===== src/rtl/operand_issue.sv =====
// Operand issue stage: decode, RF read with writeback forwarding and a RAW scoreboard.
// Build option: define OPERAND_ISSUE_FORWARD_EN to enable the writeback forward path.
module operand_issue #(
  parameter int XLEN = 32,
  parameter int NREG = 32,
  parameter int AW   = 5
) (
  input  logic            clk,
  input  logic            rst,
  input  logic            in_valid,
  input  logic [31:0]     in_instr,
  output logic            in_ready,
  output logic [AW-1:0]   rs1_addr,
  output logic [AW-1:0]   rs2_addr,
  input  logic [XLEN-1:0] rs1_data,
  input  logic [XLEN-1:0] rs2_data,
  input  logic            wb_wr_en,
  input  logic [AW-1:0]   wb_addr,
  input  logic [XLEN-1:0] wb_data,
  input  logic            ex_ready,
  output logic            ex_valid,
  output logic [6:0]      OPCODE,
  output logic [19:0]     INP,
  output logic [AW-1:0]   ex_rd,
  output logic [9:0]      ex_funct,
  output logic [XLEN-1:0] operand_a,
  output logic [XLEN-1:0] operand_b,
  output logic            illegal
);

  localparam logic [6:0] OP_LI  = 7'h7F;
  localparam logic [6:0] OP_ALU = 7'h33;
  localparam logic [6:0] OP_NOP = 7'h00;

  logic [6:0]      w_op;
  logic [AW-1:0]   w_rd;
  logic            w_is_li;
  logic            w_is_alu;
  logic            w_is_ill;
  logic            w_fwd_a;
  logic            w_fwd_b;
  logic            w_haz_a;
  logic            w_haz_b;
  logic [XLEN-1:0] w_a;
  logic [XLEN-1:0] w_b;
  logic            w_stall;
  logic            w_hold;
  logic            w_issue;
  logic [NREG-1:0] w_sb_nxt;

  logic [NREG-1:0] r_sb;
  logic            r_valid;
  logic [6:0]      r_op;
  logic [19:0]     r_inp;
  logic [AW-1:0]   r_rd;
  logic [9:0]      r_funct;
  logic [XLEN-1:0] r_a;
  logic [XLEN-1:0] r_b;
  logic            r_ill;

  assign w_op     = in_instr[6:0];
  assign w_rd     = in_instr[11:7];
  assign rs1_addr = in_instr[19:15];
  assign rs2_addr = in_instr[24:20];
  assign w_is_li  = (w_op == OP_LI);
  assign w_is_alu = (w_op == OP_ALU);
  assign w_is_ill = !w_is_li && !w_is_alu && (w_op != OP_NOP);
  assign w_fwd_a  = wb_wr_en && (wb_addr == rs1_addr);
  assign w_fwd_b  = wb_wr_en && (wb_addr == rs2_addr);

  always_comb begin
    w_a     = '0;
    w_b     = '0;
    w_haz_a = 1'b0;
    w_haz_b = 1'b0;
`ifdef OPERAND_ISSUE_FORWARD_EN
    if (rs1_addr != '0) begin
      w_haz_a = !w_fwd_a && r_sb[rs1_addr];
      w_a     = w_fwd_a ? wb_data : rs1_data;
    end
    if (rs2_addr != '0) begin
      w_haz_b = !w_fwd_b && r_sb[rs2_addr];
      w_b     = w_fwd_b ? wb_data : rs2_data;
    end
`else
    // Without forwarding a landing writeback is still a hazard this cycle.
    if (rs1_addr != '0) begin
      w_haz_a = w_fwd_a || r_sb[rs1_addr];
      w_a     = rs1_data;
    end
    if (rs2_addr != '0) begin
      w_haz_b = w_fwd_b || r_sb[rs2_addr];
      w_b     = rs2_data;
    end
`endif
  end

  assign w_stall  = in_valid && w_is_alu && (w_haz_a || w_haz_b);
  assign w_hold   = r_valid && !ex_ready;
  assign in_ready = !w_stall && !w_hold;
  assign w_issue  = in_valid && in_ready;

  // Set is applied after clear so a younger writer wins.
  always_comb begin
    w_sb_nxt = r_sb;
    if (wb_wr_en)
      w_sb_nxt[wb_addr] = 1'b0;
    if (w_issue && (w_is_li || w_is_alu) && (w_rd != '0))
      w_sb_nxt[w_rd] = 1'b1;
    w_sb_nxt[0] = 1'b0;
  end

  always_ff @(posedge clk) begin
    if (rst) begin
      r_sb    <= '0;
      r_valid <= 1'b0;
      r_op    <= '0;
      r_inp   <= '0;
      r_rd    <= '0;
      r_funct <= '0;
      r_a     <= '0;
      r_b     <= '0;
      r_ill   <= 1'b0;
    end else begin
      r_sb <= w_sb_nxt;
      if (w_issue && w_is_ill)
        r_ill <= 1'b1;
      if (w_issue) begin
        r_valid <= 1'b1;
        r_op    <= w_is_ill ? OP_NOP : w_op;
        r_inp   <= in_instr[31:12];
        r_rd    <= w_rd;
        r_funct <= {in_instr[31:25], in_instr[14:12]};
        r_a     <= w_is_alu ? w_a : '0;
        r_b     <= w_is_alu ? w_b : '0;
      end else if (!w_hold) begin
        r_valid <= 1'b0;
      end
    end
  end

  assign ex_valid  = r_valid;
  assign OPCODE    = r_op;
  assign INP       = r_inp;
  assign ex_rd     = r_rd;
  assign ex_funct  = r_funct;
  assign operand_a = r_a;
  assign operand_b = r_b;
  assign illegal   = r_ill;

endmodule


===== config.mk =====
export PLATFORM = ihp-sg13g2
export DESIGN_NAME = operand_issue
export DESIGN_NICKNAME = d
export VERILOG_FILES = /design/src/rtl/operand_issue.sv
export SDC_FILE = /design/constraint.sdc
export NUM_CORES = 1
export LEC_CHECK = 0
export ABC_CLOCK_PERIOD_IN_PS = 1680
export BUFFER_PORTS_ARGS = -buffer_cell sg13g2_buf_4
export CAP_MARGIN = 30
export CORE_ASPECT_RATIO = 1.75
export CORE_MARGIN = 22
export CORE_UTILIZATION = 40
export CTS_CLUSTER_SIZE = 4
export DETAILED_ROUTE_END_ITERATION = 8
export MAX_ROUTING_LAYER = Metal4
export PLACE_DENSITY = 0.67
export RECOVER_POWER = 25
export SLEW_MARGIN = 0
export SYNTH_ARGS = -nofsm -noshare
export SYNTH_HDL_FRONTEND = slang
export SYNTH_SLANG_ARGS = --single-unit

===== constraint.sdc =====
create_clock -name clk -period 1.68 [get_ports clk]
set_clock_uncertainty 0.2 [all_clocks]
set_input_delay 0.336 -clock clk [delete_from_list [all_inputs] [get_ports clk]]
set_output_delay 0.336 -clock clk [all_outputs]
set_load 0.005 [all_outputs]

-- Yosys cells after proc, flatten, opt, wreduce, memory -nomap -nowiden
Index checks and enable logic that the tools add are counted.
- bits in read-only memories: 0
- output and inout bits: 119
- bits in latches: 0
- RAM bits: 0
- word-level logic and storage cells: 70
- bits of input ports: 138
- memories kept: 0
- register bits after elaboration: 140
- shift operators: 0
- muxes and demuxes: 19
- bitwise logic cells: 3
- eq/ne operators: 5
- $lt $le $gt $ge: 6
- div/mod/pow operators: 0
- $mul: 0
- reduce and logical (&&, ||, !) cells: 27
- add/subtract/negate cells: 0
- operators with widths (kind ; count):
    32-bit two-way mux ; 6
    32-bit AND ; 1
    32-bit inverter ; 1
    32-bit OR ; 1
    5-bit by 6-bit < comparator with 1-bit output (second input constant) ; 4
    5-bit nonzero test ; 3
    1-bit logical AND ; 14
    1-bit binary-select mux with 5-bit select ; 2
    1-bit demux with 5-bit select ; 2
    5-bit == test ; 2
    5-bit by 1-bit greater-or-equal comparator with 1-bit output (second input constant) ; 2
    1-bit two-way mux ; 8
    7-bit by 6-bit == test with 1-bit output (second input constant) ; 1
    7-bit == test (second input constant) ; 1
    7-bit two-way mux ; 1
    7-bit nonzero test ; 1
    1-bit logical NOT ; 5
    1-bit logical OR ; 4
    2-bit by 1-bit inequality test with 1-bit output (second input constant) ; 1

-- Logic depth before layout (Yosys ltp)
Gate-level depths: netlist (run 1).
- depth after elaboration: 12
- mapped depth: 10
- depth with buffers taken out: 6

-- Worst setup path after synthesis (run 1)
OpenSTA, ideal clock, no wires.
- path type: input to register
- start point: input in_instr[17]
- end point: register r_b[0], in the netlist operand_b[0]
- arrival time: 1.525 ns
- buffers on the path: 4
- stages on the path: 10
- setup time: 0.122 ns
- path slack: -0.167 ns
- cell sequence: buf_4 -> mux4_1 -> a21o_1 -> a221oi_1 -> a221oi_1 -> nor3_2 -> buf_8 -> buf_16 -> buf_16 -> mux2_1
- longest elaborated chain between the ends: 9
- elaborated cells between the ends (all ways): 12
- ends and longest elaborated chain (element ; RTL line ; RTL):
    from (decl) ; 11 ; input logic [31:0] in_instr,
    1-bit binary-select mux with 5-bit select / 5-bit == test (equally long branches) ; 88, 68 ;
    1-bit two-way mux (not written as such) / 1-bit logical AND (equally long branches) ; 88, 68 ;
    1-bit logical OR ; 88 ; w_haz_a = w_fwd_a || r_sb[rs1_addr];
    1-bit two-way mux * ; 87 ; if (rs1_addr != '0) begin
    1-bit logical OR * ; 98 ; assign w_stall = in_valid && w_is_alu && (w_haz_a || w_haz_b);
    1-bit logical AND * ; 98 ;
    1-bit logical NOT * ; 100 ; assign in_ready = !w_stall && !w_hold;
    1-bit logical AND * ; 100 ;
    1-bit logical AND * ; 101 ; assign w_issue = in_valid && in_ready;
    to (signal assigned) ; 135 ; r_b <= w_is_alu ? w_b : '0;
    to (decl) ; 58 ; logic [XLEN-1:0] r_b;
Mark *: on every way between the ends. The rest lies on a longest branch, timed or not. The select of a mux whose other input is x is not followed.
A chain may end at the register's enable or synchronous reset.

-- Worst setup path in the final report (run 1)
- start point: register r_sb[10]
- end point: output in_ready
- longest elaborated chain between the ends: 8
- elaborated cells between the ends (all ways): 12
- ends and longest elaborated chain (element ; RTL line ; RTL):
    from (decl) ; 51 ; logic [NREG-1:0] r_sb;
    from (signal assigned) ; 125 ; r_sb <= w_sb_nxt;
    1-bit binary-select mux with 5-bit select, on equally long branches ; 88, 92 ;
    1-bit two-way mux, on equally long branches ; 88, 92 ;
    1-bit logical OR, on equally long branches ; 88, 92 ;
    1-bit two-way mux, on equally long branches ; 87, 91 ;
    1-bit logical OR * ; 98 ;
    1-bit logical AND * ; 98 ;
    1-bit logical NOT * ; 100 ;
    1-bit logical AND * ; 100 ;
    to (decl) ; 12 ; output logic in_ready,
Marks and branches as above.

==> metrics, run 1 <==
status complete, but fails checks; failing checks max-fanout violations, negative setup slack; clock transition at the registers of the reported paths roughly 0.03 ns; largest net degree at the start of global routing 17; total die area around 52000 um2; RSZ-0062 raised after global routing yes; Die X-Extent 183 um; crit path DAT around 1.6 ns; Hold Crit Class in -> reg; share of layout cells above drive strength 1 24.9%; Placed Area approximately 18000 um2; Area contributors post-synth dfrbpq_1, mux2_1, nor2b_1; worst path required time between 1 and 1.5 ns; GR Overflow Total 0; # nets final 1414; Post-DRT Antenna Nets 0; Post-Synthesis Cells roughly 790; I/O Pins between 200 and 300; CP endpoint in_ready; reg-to-reg endpoint operand_b[5]; placed cell count 1205; worst rel slew slack 83.5%; via count around 7000; Setup Crit Path Kind reg -> out; CTS tree done; crit start category flop; fin. max-slew vios 0; CP Capture Type output port; PD cells approximately 440 nW/um2; Fmax achieved between 400 and 500 MHz; root cell of the clock tree buf_8; final worst-path setup slack -0.446 ns; total of max-cap violations 0; Initial Utilization between 40% and 50%; static leakage between 900 and 1000 nW; drt total wl about 35000 um; number of global-route vias before repair between 6000 and 7000; port buffer count roughly 220; first-pass GRT wire length around 51000 um; Placer Congestion 0.717; post-synthesis sequential area ratio a little under half; fin util between 60% and 70%; Max H-tree Level 5; Yosys reg bits 124; Final setup viols between 100 and 150; top cells by count, synth nor2b_1, dfrbpq_1, mux2_1; max-fanout violation count 1; Post-Syn Area per Cell between 15 and 20 um2; drt wl/cell approximately 28 um; Primary FF master, synth dfrbpq_1; Worst R2R Path Depth 13; CTS Sinks approximately 120; Clock Path Buffers 3; Post-Layout Cell Count about 1300; Pre-antenna DRT Iters 6; Syn Std Cell Area 13500 um2; area leader, netlist dfrbpq_1; Fin. Hold Viols 0; Worst VDD drop ~5.6 mV; 1st-iter DRT viols 363; total CTS buffers between 40 and 50; # rows 64; Worst Setup SP r_sb[10]; Period minus WS final between 2 and 2.5 ns; Core Box Area 33400 um2; Tcrit/Tclk final 127%; Worst-Skew Late Latency between 0.3 and 0.4 ns; R2R setup slack -0.23 ns; final setup TNS -21.90 ns; Least-Margin Pin Slew around 0.41 ns; ANT cells 0; Total GRT Usage between 10% and 20%; crit-path max FO 3; Tapcells 0; DRC 0; synth unique cells 29; Worst Hold Margin just under 0.03 ns; Yosys top cell area share between 40% and 50%; Area Overhead vs Synth 52.5%; die height ~290 um; count leader, synth nor2b_1; initial antenna violation count 0; HPWL after DPL ~28000 um; FF-to-FF Start r_sb[10]; Yosys warnings 1; Vias/cell between 5 and 6; Post-Layout Inst Area 20500 um2
-- worst min-delay path by stage --
stage	startpoint	endpoint	slack [ns]	cells past startpoint
final	rs2_data[20]	operand_b[20]	0.03	4
after global routing	rs1_data[14]	operand_a[14]	0.002	4
after CTS	rs1_data[12]	operand_a[12]	0.0003	4
after detailed placement	illegal	illegal	0.09	2
after global placement	illegal	illegal	0.08	2
after floorplan	illegal	illegal	0.08	2
-- cells in the final DEF, fill, tap and decap left out, types with 2 or more instances in the layout --
| cell | netlist | routed |
|---|---|---|
| buf_8 | 8 | 46 |
| nor2b_1 | 155 | 155 |
| a221oi_1 | 8 | 8 |
| xor2_1 | 8 | 8 |
| nor4_2 | 2 | 2 |
| nor2_1 | 9 | 9 |
| mux2_1 | 95 | 95 |
| buf_2 | 3 | 17 |
| tiehi | 1 | 124 |
| dfrbpq_2 | 0 | 12 |
| dfrbpq_1 | 124 | 112 |
| a21o_1 | 6 | 6 |
| xnor2_1 | 2 | 2 |
| mux4_1 | 14 | 14 |
| buf_1 | 66 | 123 |
| and2_1 | 6 | 6 |
| or3_1 | 3 | 3 |
| nand3b_1 | 3 | 3 |
| o21ai_1 | 65 | 65 |
| nand3_1 | 34 | 34 |
| dlygate4sd2_1 | 0 | 19 |
| buf_16 | 2 | 36 |
| nand2_1 | 7 | 6 |
| nand2b_1 | 7 | 7 |
| nor3_1 | 77 | 77 |
| dlygate4sd3_1 | 0 | 8 |
| inv_1 | 69 | 73 |
| buf_4 | 14 | 202 |
-- where the power goes --
part	total [W]	switching (W)	internal, W
Clock	0.00397	0.00114	0.00282
Combinational	0.000893	0.000347	0.000546
Sequential	0.00408	0.0000187	0.00406
Total	0.00894	0.00151	0.00743
-- layout make-up --
class,instances,area (um2)
fill,1739,12900
sequential,124,6100
multi-input combinational,506,6020
timing repair buffer,402,5600
clock buffer,49,1500
tie,124,900
inverter,69,376
clock inverter,4,21.8
-- flip-flops by register name, indices dropped and copies added (netlist names) --
name	cells
OPCODE	2
ex_rd	5
ex_valid	1
operand_b	32
illegal	1
operand_a	32
r_sb	31
INP	20
-- metal layers --
| metal | track usage, % | wire [um] | vias up | share of wire, % |
|---|---|---|---|---|
| Metal1 | - | - | 3592 | - |
| Metal2 | 24.9 | 19900 | 3136 | 56 |
| Metal5 | - | 0 | - | 0 |
| Metal4 | 0.774 | 1760 | 0 | 5.0 |
| Metal3 | 11.8 | 13600 | 196 | 39 |
-- metrics by stage --
stage | worst slack (ns) | total power, W
floorplan | -0.108 | 0.00454
global placement | -0.542 | 0.00486
detailed placement | -0.532 | 0.00486
CTS | -0.509 | 0.00897
global route | -0.539 | 0.00919
finish | -0.446 | 0.00894
-- kinds of logic (layout without fill, tap and decap cells) --
| kind of cell | count (synthesis) | after routing | synth area share [%] |
|---|---|---|---|
| simple gates | 306 | 306 | 20.8 |
| mux | 109 | 109 | 16.8 |
| flops | 124 | 124 | 45.2 |
| buf+inv | 162 | 524 | 10.1 |
| other cells | 1 | 124 | 0.0539 |
| xor+xnor | 10 | 10 | 1.08 |
| compound gates | 81 | 81 | 5.95 |
-- critical path, cell delays in order, from the launching register on --
cell and delay (ns):
dfrbpq_2 0.19, mux4_1 0.19, a21o_1 0.12, a221oi_1 0.10, a221oi_1 0.16, buf_1 0.11, o21ai_1 0.13, and2_1 0.13
buf_4 0.09
-- what timing repair did --
item,4_1_cts,5_1_grt
hold endpoints to repair,5,3
endpoints found under the setup margin,121,125
pin swaps,11,7
hold buffers,5,3
gates resized for setup,54,10
setup buffers,11,4
Power figures use the tool's default switching activity.
==> run 2, diff against run 1 <==
--- a/config.mk
+++ b/config.mk
@@ -13,9 +13,9 @@
 export CORE_UTILIZATION = 40
 export CTS_CLUSTER_SIZE = 4
 export DETAILED_ROUTE_END_ITERATION = 8
-export MAX_ROUTING_LAYER = Metal4
 export PLACE_DENSITY = 0.67
 export RECOVER_POWER = 25
+export REMOVE_ABC_BUFFERS = 1
 export SLEW_MARGIN = 0
 export SYNTH_ARGS = -nofsm -noshare
 export SYNTH_HDL_FRONTEND = slang
==> run 2 against run 1 <==
The run still ends with max-fanout violations, negative setup slack unresolved. Via count is 1.7% lower. Setup slack improved by 0.10 ns. Core utilization is 1.4 points higher. Hold slack worse by 0.0050 ns. First-iteration DRC count decreased by 13%. Die area is the same. Combinational power is 6.2% higher. Wire length up 0.63%. Count of clock-buffer cells in the layout did not move. Largest power group unchanged.
==> metrics, run 2 (same netlist as run 1, synthesis figures left out) <==
Max H-tree Level 5 (unchanged); first-pass GRT wire length 51600 um (+0.21%); CTS tree done; Pre-antenna DRT Iters 5 (-1); final worst-path setup slack -0.344 ns (+0.102 ns); DRC 0 (unchanged); register area 6080 um2 (-0.30%); share of layout cells above drive strength 1 23.6% (-1.3 points); FILL cells 1662 (-4.4%); Core Box Area 33400 um2 (unchanged); FF-to-FF Start r_sb[14]; Metal3 WL post-DR 14100 um (+4.0%); # rows 64 (unchanged); initial antenna violation count 0 (unchanged); Tcrit/Tclk final 120% (-6.1 points); commonest non-fill, non-tap cell in the layout buf_4; drt wl/cell 27.4 um (-0.54%); Clock Path Buffers 3 (unchanged); worst rel slew slack 84.8% (+1.3 points); Post-DRT Antenna Nets 0 (unchanged); static leakage 975 nW (-0.93%); worst hold path depth 4 (unchanged); Worst R2R Path Depth 9 (-4); crit-path max FO 3 (unchanged); Fin. Hold Viols 0 (unchanged); PD cells 430 nW/um2 (-1.2%); Worst Setup SP r_sb[14]; status complete, but fails checks; HPWL after DPL 27900 um (-1.2%); Placer Congestion 0.579 (-19%); total die area 52300 um2 (unchanged); drt total wl 35500 um (+0.63%); Vias/cell 5.27 (-2.8%); total CTS buffers 49 (unchanged); root cell of the clock tree buf_8; RSZ-0062 raised after global routing yes; Tapcells 0 (unchanged); CTS Sinks 124 (unchanged); die height 287 um (unchanged); Die X-Extent 183 um (unchanged); Initial Utilization 40.2% (unchanged); CP Capture Type output port; Area Overhead vs Synth 55.9%; ANT cells 0 (unchanged); GR Overflow Total 0 (unchanged); Total GRT Usage 9.02% (-3.4 points); port buffer count 224 (unchanged); # nets final 1429 (+1.1%); clock transition at the registers of the reported paths 0.03 ns (about the same); Multi-input gate area 6010 um2 (about the same); top sig layer Metal4; Post-Layout Inst Area 21000 um2 (+2.2%); max-fanout violation count 1 (unchanged); Fmax achieved 494 MHz (+5.0%); Detail Route Metal4 WL 1230 um (-30%); largest net degree at the start of global routing 17 (unchanged); Least-Margin Pin Slew 0.382 ns (-0.0332 ns); R2R setup slack -0.16 ns (+0.07 ns); fin util 62.7% (+1.4 points); Worst-Skew Late Latency 0.37 ns (about the same); worst path required time 1.14 ns (about the same); I/O Pins 257 (unchanged); Placed Area 18100 um2 (+0.18%); Hold Path Origin rs1_data[21]; Hold Crit Class in -> reg; number of global-route vias before repair 6843 (-1.8%); Period minus WS final 2.02 ns (-0.102 ns); reg-to-reg endpoint r_sb[10]; 1st-iter DRT viols 314 (-13%); Setup Crit Path Kind reg -> out; Worst VDD drop 10.1 mV (+81%); worst hold endpoint operand_a[21]; most frequent cells in the layout buf_4, nor2b_1, tiehi; crit path DAT 1.49 ns (-0.10 ns); Metal2 wire length 20100 um (+1.0%); via count 6808 (-1.7%); Final setup viols 124 (-0.80%); fin. max-slew vios 0 (unchanged); total of max-cap violations 0 (unchanged); crit start category flop; failing checks max-fanout violations, negative setup slack
==> run 2: worst max-delay path: stages, from the launching register on <==
cell      delay [ns]
dfrbpq_2        0.19
mux4_1          0.19
a21o_1          0.11
a221oi_1        0.14
a221oi_1        0.15
o21ai_1         0.13
and2_2          0.13
buf_8           0.07
==> run 2: worst max path at each step <==
stage | to | slack (ns) | depth (start not counted)
final | in_ready | -0.34 | 7
after global routing | in_ready | -0.44 | 7
after CTS | in_ready | -0.38 | 7
after detailed placement | operand_b[6] | -0.46 | 10
after global placement | operand_b[5] | -0.44 | 10
after floorplan | INP[0] | -2.16 | 6
==> run 2: area by class of cell <==
cell class | instances | area share [%]
Timing Repair Buffer | 417 | 29.0
Sequential cell | 124 | 29.0
Multi-Input combinational cell | 506 | 28.7
Clock buffer | 49 | 7.17
Tie cell | 124 | 4.29
Inverter | 69 | 1.79
Clock inverter | 4 | 0.104
==> run 2: timing repair <==
| action | in CTS | in global routing |
|---|---|---|
| hold buffers | 17 | 18 |
| endpoints found under the hold margin | 17 | 18 |
| setup buffers | 10 | 1 |
| endpoints found under the setup margin | 122 | 124 |
| gates resized for setup | 50 | 1 |
| pin swaps | 36 | 2 |
==> run 2: power by group <==
group / internal [W] / switching, W
Combinational: 0.000596 / 0.000351
Clock: 0.00283 / 0.00118
Sequential: 0.00406 / 0.0000173
==> run 2: per-stage QoR <==
stage | total power (W) | instances | setup WS, ns | setup TNS (ns) | hold slack [ns]
detailed placement | 0.00487 | 1194 | -0.457 | -49.86 | 0.106
global route | 0.00928 | 1293 | -0.438 | -20.58 | 0.000339
finish | 0.00903 | 1293 | -0.344 | -13.23 | 0.0240
CTS | 0.00902 | 1274 | -0.384 | -13.02 | 0.000221
floorplan | 0.00443 | 823 | -2.16 | -208.70 | 0.0740
global placement | 0.00487 | 1194 | -0.436 | -47.61 | 0.0890
==> run 2: metal layers <==
layer	global-route usage [%]	up-vias
Metal1	-	3640
Metal2	24.7	3018
Metal3	12.5	150
Metal4	0.383	0
Metal5	0	-
==> run 3, diff against run 2 <==
==> config.mk (replaced) <==
export PLATFORM = ihp-sg13g2
export DESIGN_NAME = operand_issue
export DESIGN_NICKNAME = d
export VERILOG_FILES = /design/src/rtl/operand_issue.sv
export SDC_FILE = /design/constraint.sdc
export NUM_CORES = 1
export LEC_CHECK = 0
export ABC_CLOCK_PERIOD_IN_PS = 2000
export BUFFER_PORTS_ARGS = -buffer_cell sg13g2_buf_4
export CAP_MARGIN = 30
export CORE_ASPECT_RATIO = 1.75
export CORE_MARGIN = 22
export CORE_UTILIZATION = 40
export CTS_CLUSTER_SIZE = 7
export DETAILED_ROUTE_END_ITERATION = 8
export RECOVER_POWER = 25
export REMOVE_ABC_BUFFERS = 1
export SLEW_MARGIN = 20
export SYNTH_ARGS = -nofsm -noshare
export SYNTH_HDL_FRONTEND = slang
export SYNTH_SLANG_ARGS = --single-unit
==> constraint.sdc (replaced) <==
create_clock -name clk -period 2 [get_ports clk]
set_clock_uncertainty 0.2 [all_clocks]
set_input_delay 0.4 -clock clk [delete_from_list [all_inputs] [get_ports clk]]
set_output_delay 0.4 -clock clk [all_outputs]
set_load 0.005 [all_outputs]
==> run 3 against run 2 <==
Critical endpoint unchanged. Sequential share of layout area up 2.1 points. Critical path type is now in -> out. Global-route usage shrank 0.40 points. Hold slack improved by 0.060 ns. Critical path depth grew 4. Count of clock-buffer cells in the layout unchanged. The run still ends with max-fanout violations, negative setup slack unresolved. Cell count fell by 4.4%. Setup slack improved by 0.20 ns. Highest routed layer is now Metal5.
==> metrics, run 3 (same netlist as run 1, synthesis figures left out) <==
status complete, but fails checks; failing checks max-fanout violations, negative setup slack; root cell of the clock tree buf_8; placed cell count 1170 (-2.0%); number of global-route vias before repair 6722 (-1.8%); drt wl/cell 27.3 um (-0.51%); crit-path max FO 3 (unchanged); R2R setup slack 0.12 ns (+0.28 ns); die height 287 um (unchanged); # rows 64 (unchanged); Setup Crit Path Kind in -> out; Least-Margin Pin Slew 0.453 ns (+0.0719 ns); Area Overhead vs Synth 45.7%; total die area 52300 um2 (unchanged); I/O Pins 257 (unchanged); Post-DRT Antenna Nets 0 (unchanged); final worst-path setup slack -0.148 ns (+0.195 ns); CTS Sinks 124 (unchanged); crit path DAT 1.55 ns (+0.06 ns); hold buffer count at CTS 0 (-17); Total GRT Usage 8.62% (-0.40 points); Die X-Extent 183 um (unchanged); Fmax achieved between 400 and 500 MHz; # nets final 1372 (-4.0%); Worst R2R Path Depth 12 (+3); Post-Layout Cell Count 1236 (-4.4%); Core Box Area 33400 um2 (unchanged); DRC 0 (unchanged); Placer Congestion 0.567 (-2.2%); commonest non-fill, non-tap cell in the layout buf_4; Final setup viols 1 (-99%); CP endpoint in_ready; Worst Hold Margin 0.0837 ns (+0.0597 ns); clock transition at the registers of the reported paths 0.03 ns (about the same); RSZ-0062 raised after global routing yes; 1st-iter DRT viols 338 (+7.6%); CP Capture Type output port; port buffer count 224 (unchanged); initial antenna violation count 0 (unchanged); worst rel slew slack 81.9% (-2.9 points); Tcrit/Tclk final 107%; Fin. Hold Viols 0 (unchanged); crit start category input pin; HPWL after DPL 26800 um (-3.9%); Sequential Power Share 45.9% (+0.8 points); Internal Power 0.00617 W (-18%); CTS tree done; GR Overflow Total 0 (unchanged); total CTS buffers 49 (unchanged); PD cells 380 nW/um2 (-12%); Period minus WS final approximately 2.1 ns; clock group share of total power 45.3% (+0.9 points); Worst VDD drop 6.13 mV (-39%); Worst-Skew Late Latency 0.37 ns (about the same); Initial Utilization 40.2% (unchanged); Hold Crit Class in -> reg; Vias/cell 5.33 (+1.2%); worst hold path depth 4 (unchanged); combinational share of power 8.8% (-1.7 points); Max H-tree Level 5 (unchanged); FF-to-FF Start r_sb[23]; Clock Path Buffers 3 (unchanged); most frequent cells in the layout buf_4, nor2b_1, tiehi; ANT cells 0 (unchanged); max-fanout violation count 1 (unchanged); first-pass GRT wire length 49300 um (-4.4%); static leakage 1010 nW (+3.7%); share of layout cells above drive strength 1 21.8% (-1.7 points); drt total wl 33700 um (-4.9%); Tapcells 0 (unchanged); via count 6589 (-3.2%); P_sw 0.00128 W (-17%); Worst Setup SP in_instr[0]; Sw Ratio 17.2% (+0.074 points); worst path required time 1.40 ns (+0.26 ns); largest net degree at the start of global routing 17 (unchanged); Pre-antenna DRT Iters 4 (-1); fin. max-slew vios 0 (unchanged); reg-to-reg endpoint INP[9]; total of max-cap violations 0 (unchanged)
==> run 3: routing by layer <==
metal / track usage, % / vias up / part of all wire, % / routed length [um]
Metal5: 0 / - / 0.044 / 15
Metal4: 0.313 / 2 / 3.4 / 1160
Metal3: 12.3 / 155 / 40 / 13500
Metal2: 23.3 / 2917 / 57 / 19100
Metal1: - / 3515 / - / -
==> run 3: area by class of cell <==
class	count	area (um2)
Clock inverter	4	21.8
Clock buffer	49	1500
Fill cell	1817	13800
Tie cell	124	900
Sequential cell	124	6080
Timing Repair Buffer	360	4710
Inverter	69	376
Multi-Input combinational cell	506	6010
==> run 3: power groups by stage <==
stage	combinational, W	clock, W	sequential [W]
finish	0.000657	0.00338	0.00342
global route	0.000706	0.00356	0.00342
CTS	0.000652	0.00343	0.00342
detailed placement	0.000630	0	0.00345
global placement	0.000628	0	0.00345
floorplan	0.000280	0	0.00344
==> run 3: metrics by stage <==
stage | util, % | instance area, um2 | setup slack (ns) | power [W] | setup TNS, ns
after global routing | 58.6 | 19600 | -0.206 | 0.00769 | -0.206
after global placement | 53.5 | 17900 | -0.179 | 0.00408 | -10.63
after floorplan | - | 13400 | -1.90 | 0.00373 | -176.76
after detailed placement | 53.5 | 17900 | -0.183 | 0.00408 | -11.90
after CTS | 58.6 | 19600 | -0.145 | 0.00751 | -3.06
final | 58.6 | 19600 | -0.148 | 0.00745 | -0.148
==> run 3: what timing repair did <==
item | in CTS | in global routing
endpoints found under the setup margin | 1 | 90
pin swaps | 3 | 5
gates resized for setup | 14 | 5
endpoints found under the hold margin | 0 | 0
setup buffers | 7 | 10
==> run 3: worst max-delay path, stage by stage <==
cell and delay, ns:
buf_4 0.07, nand4_1 0.20, buf_2 0.13, nand2b_1 0.08, buf_4 0.09, a21o_1 0.11
a221oi_1 0.11, buf_1 0.12, o21ai_1 0.06, and2_1 0.09, buf_8 0.08
==> run 3: worst min-delay path by stage <==
stage                 start            end  slack, ns
3_3_place_gp        illegal        illegal       0.09
4_1_cts            ex_ready       ex_valid       0.05
5_1_grt        in_instr[26]        INP[14]       0.05
2_1_floorplan       illegal        illegal       0.07
3_5_place_dp        illegal        illegal       0.09
6_report       rs1_data[20]  operand_a[20]       0.08
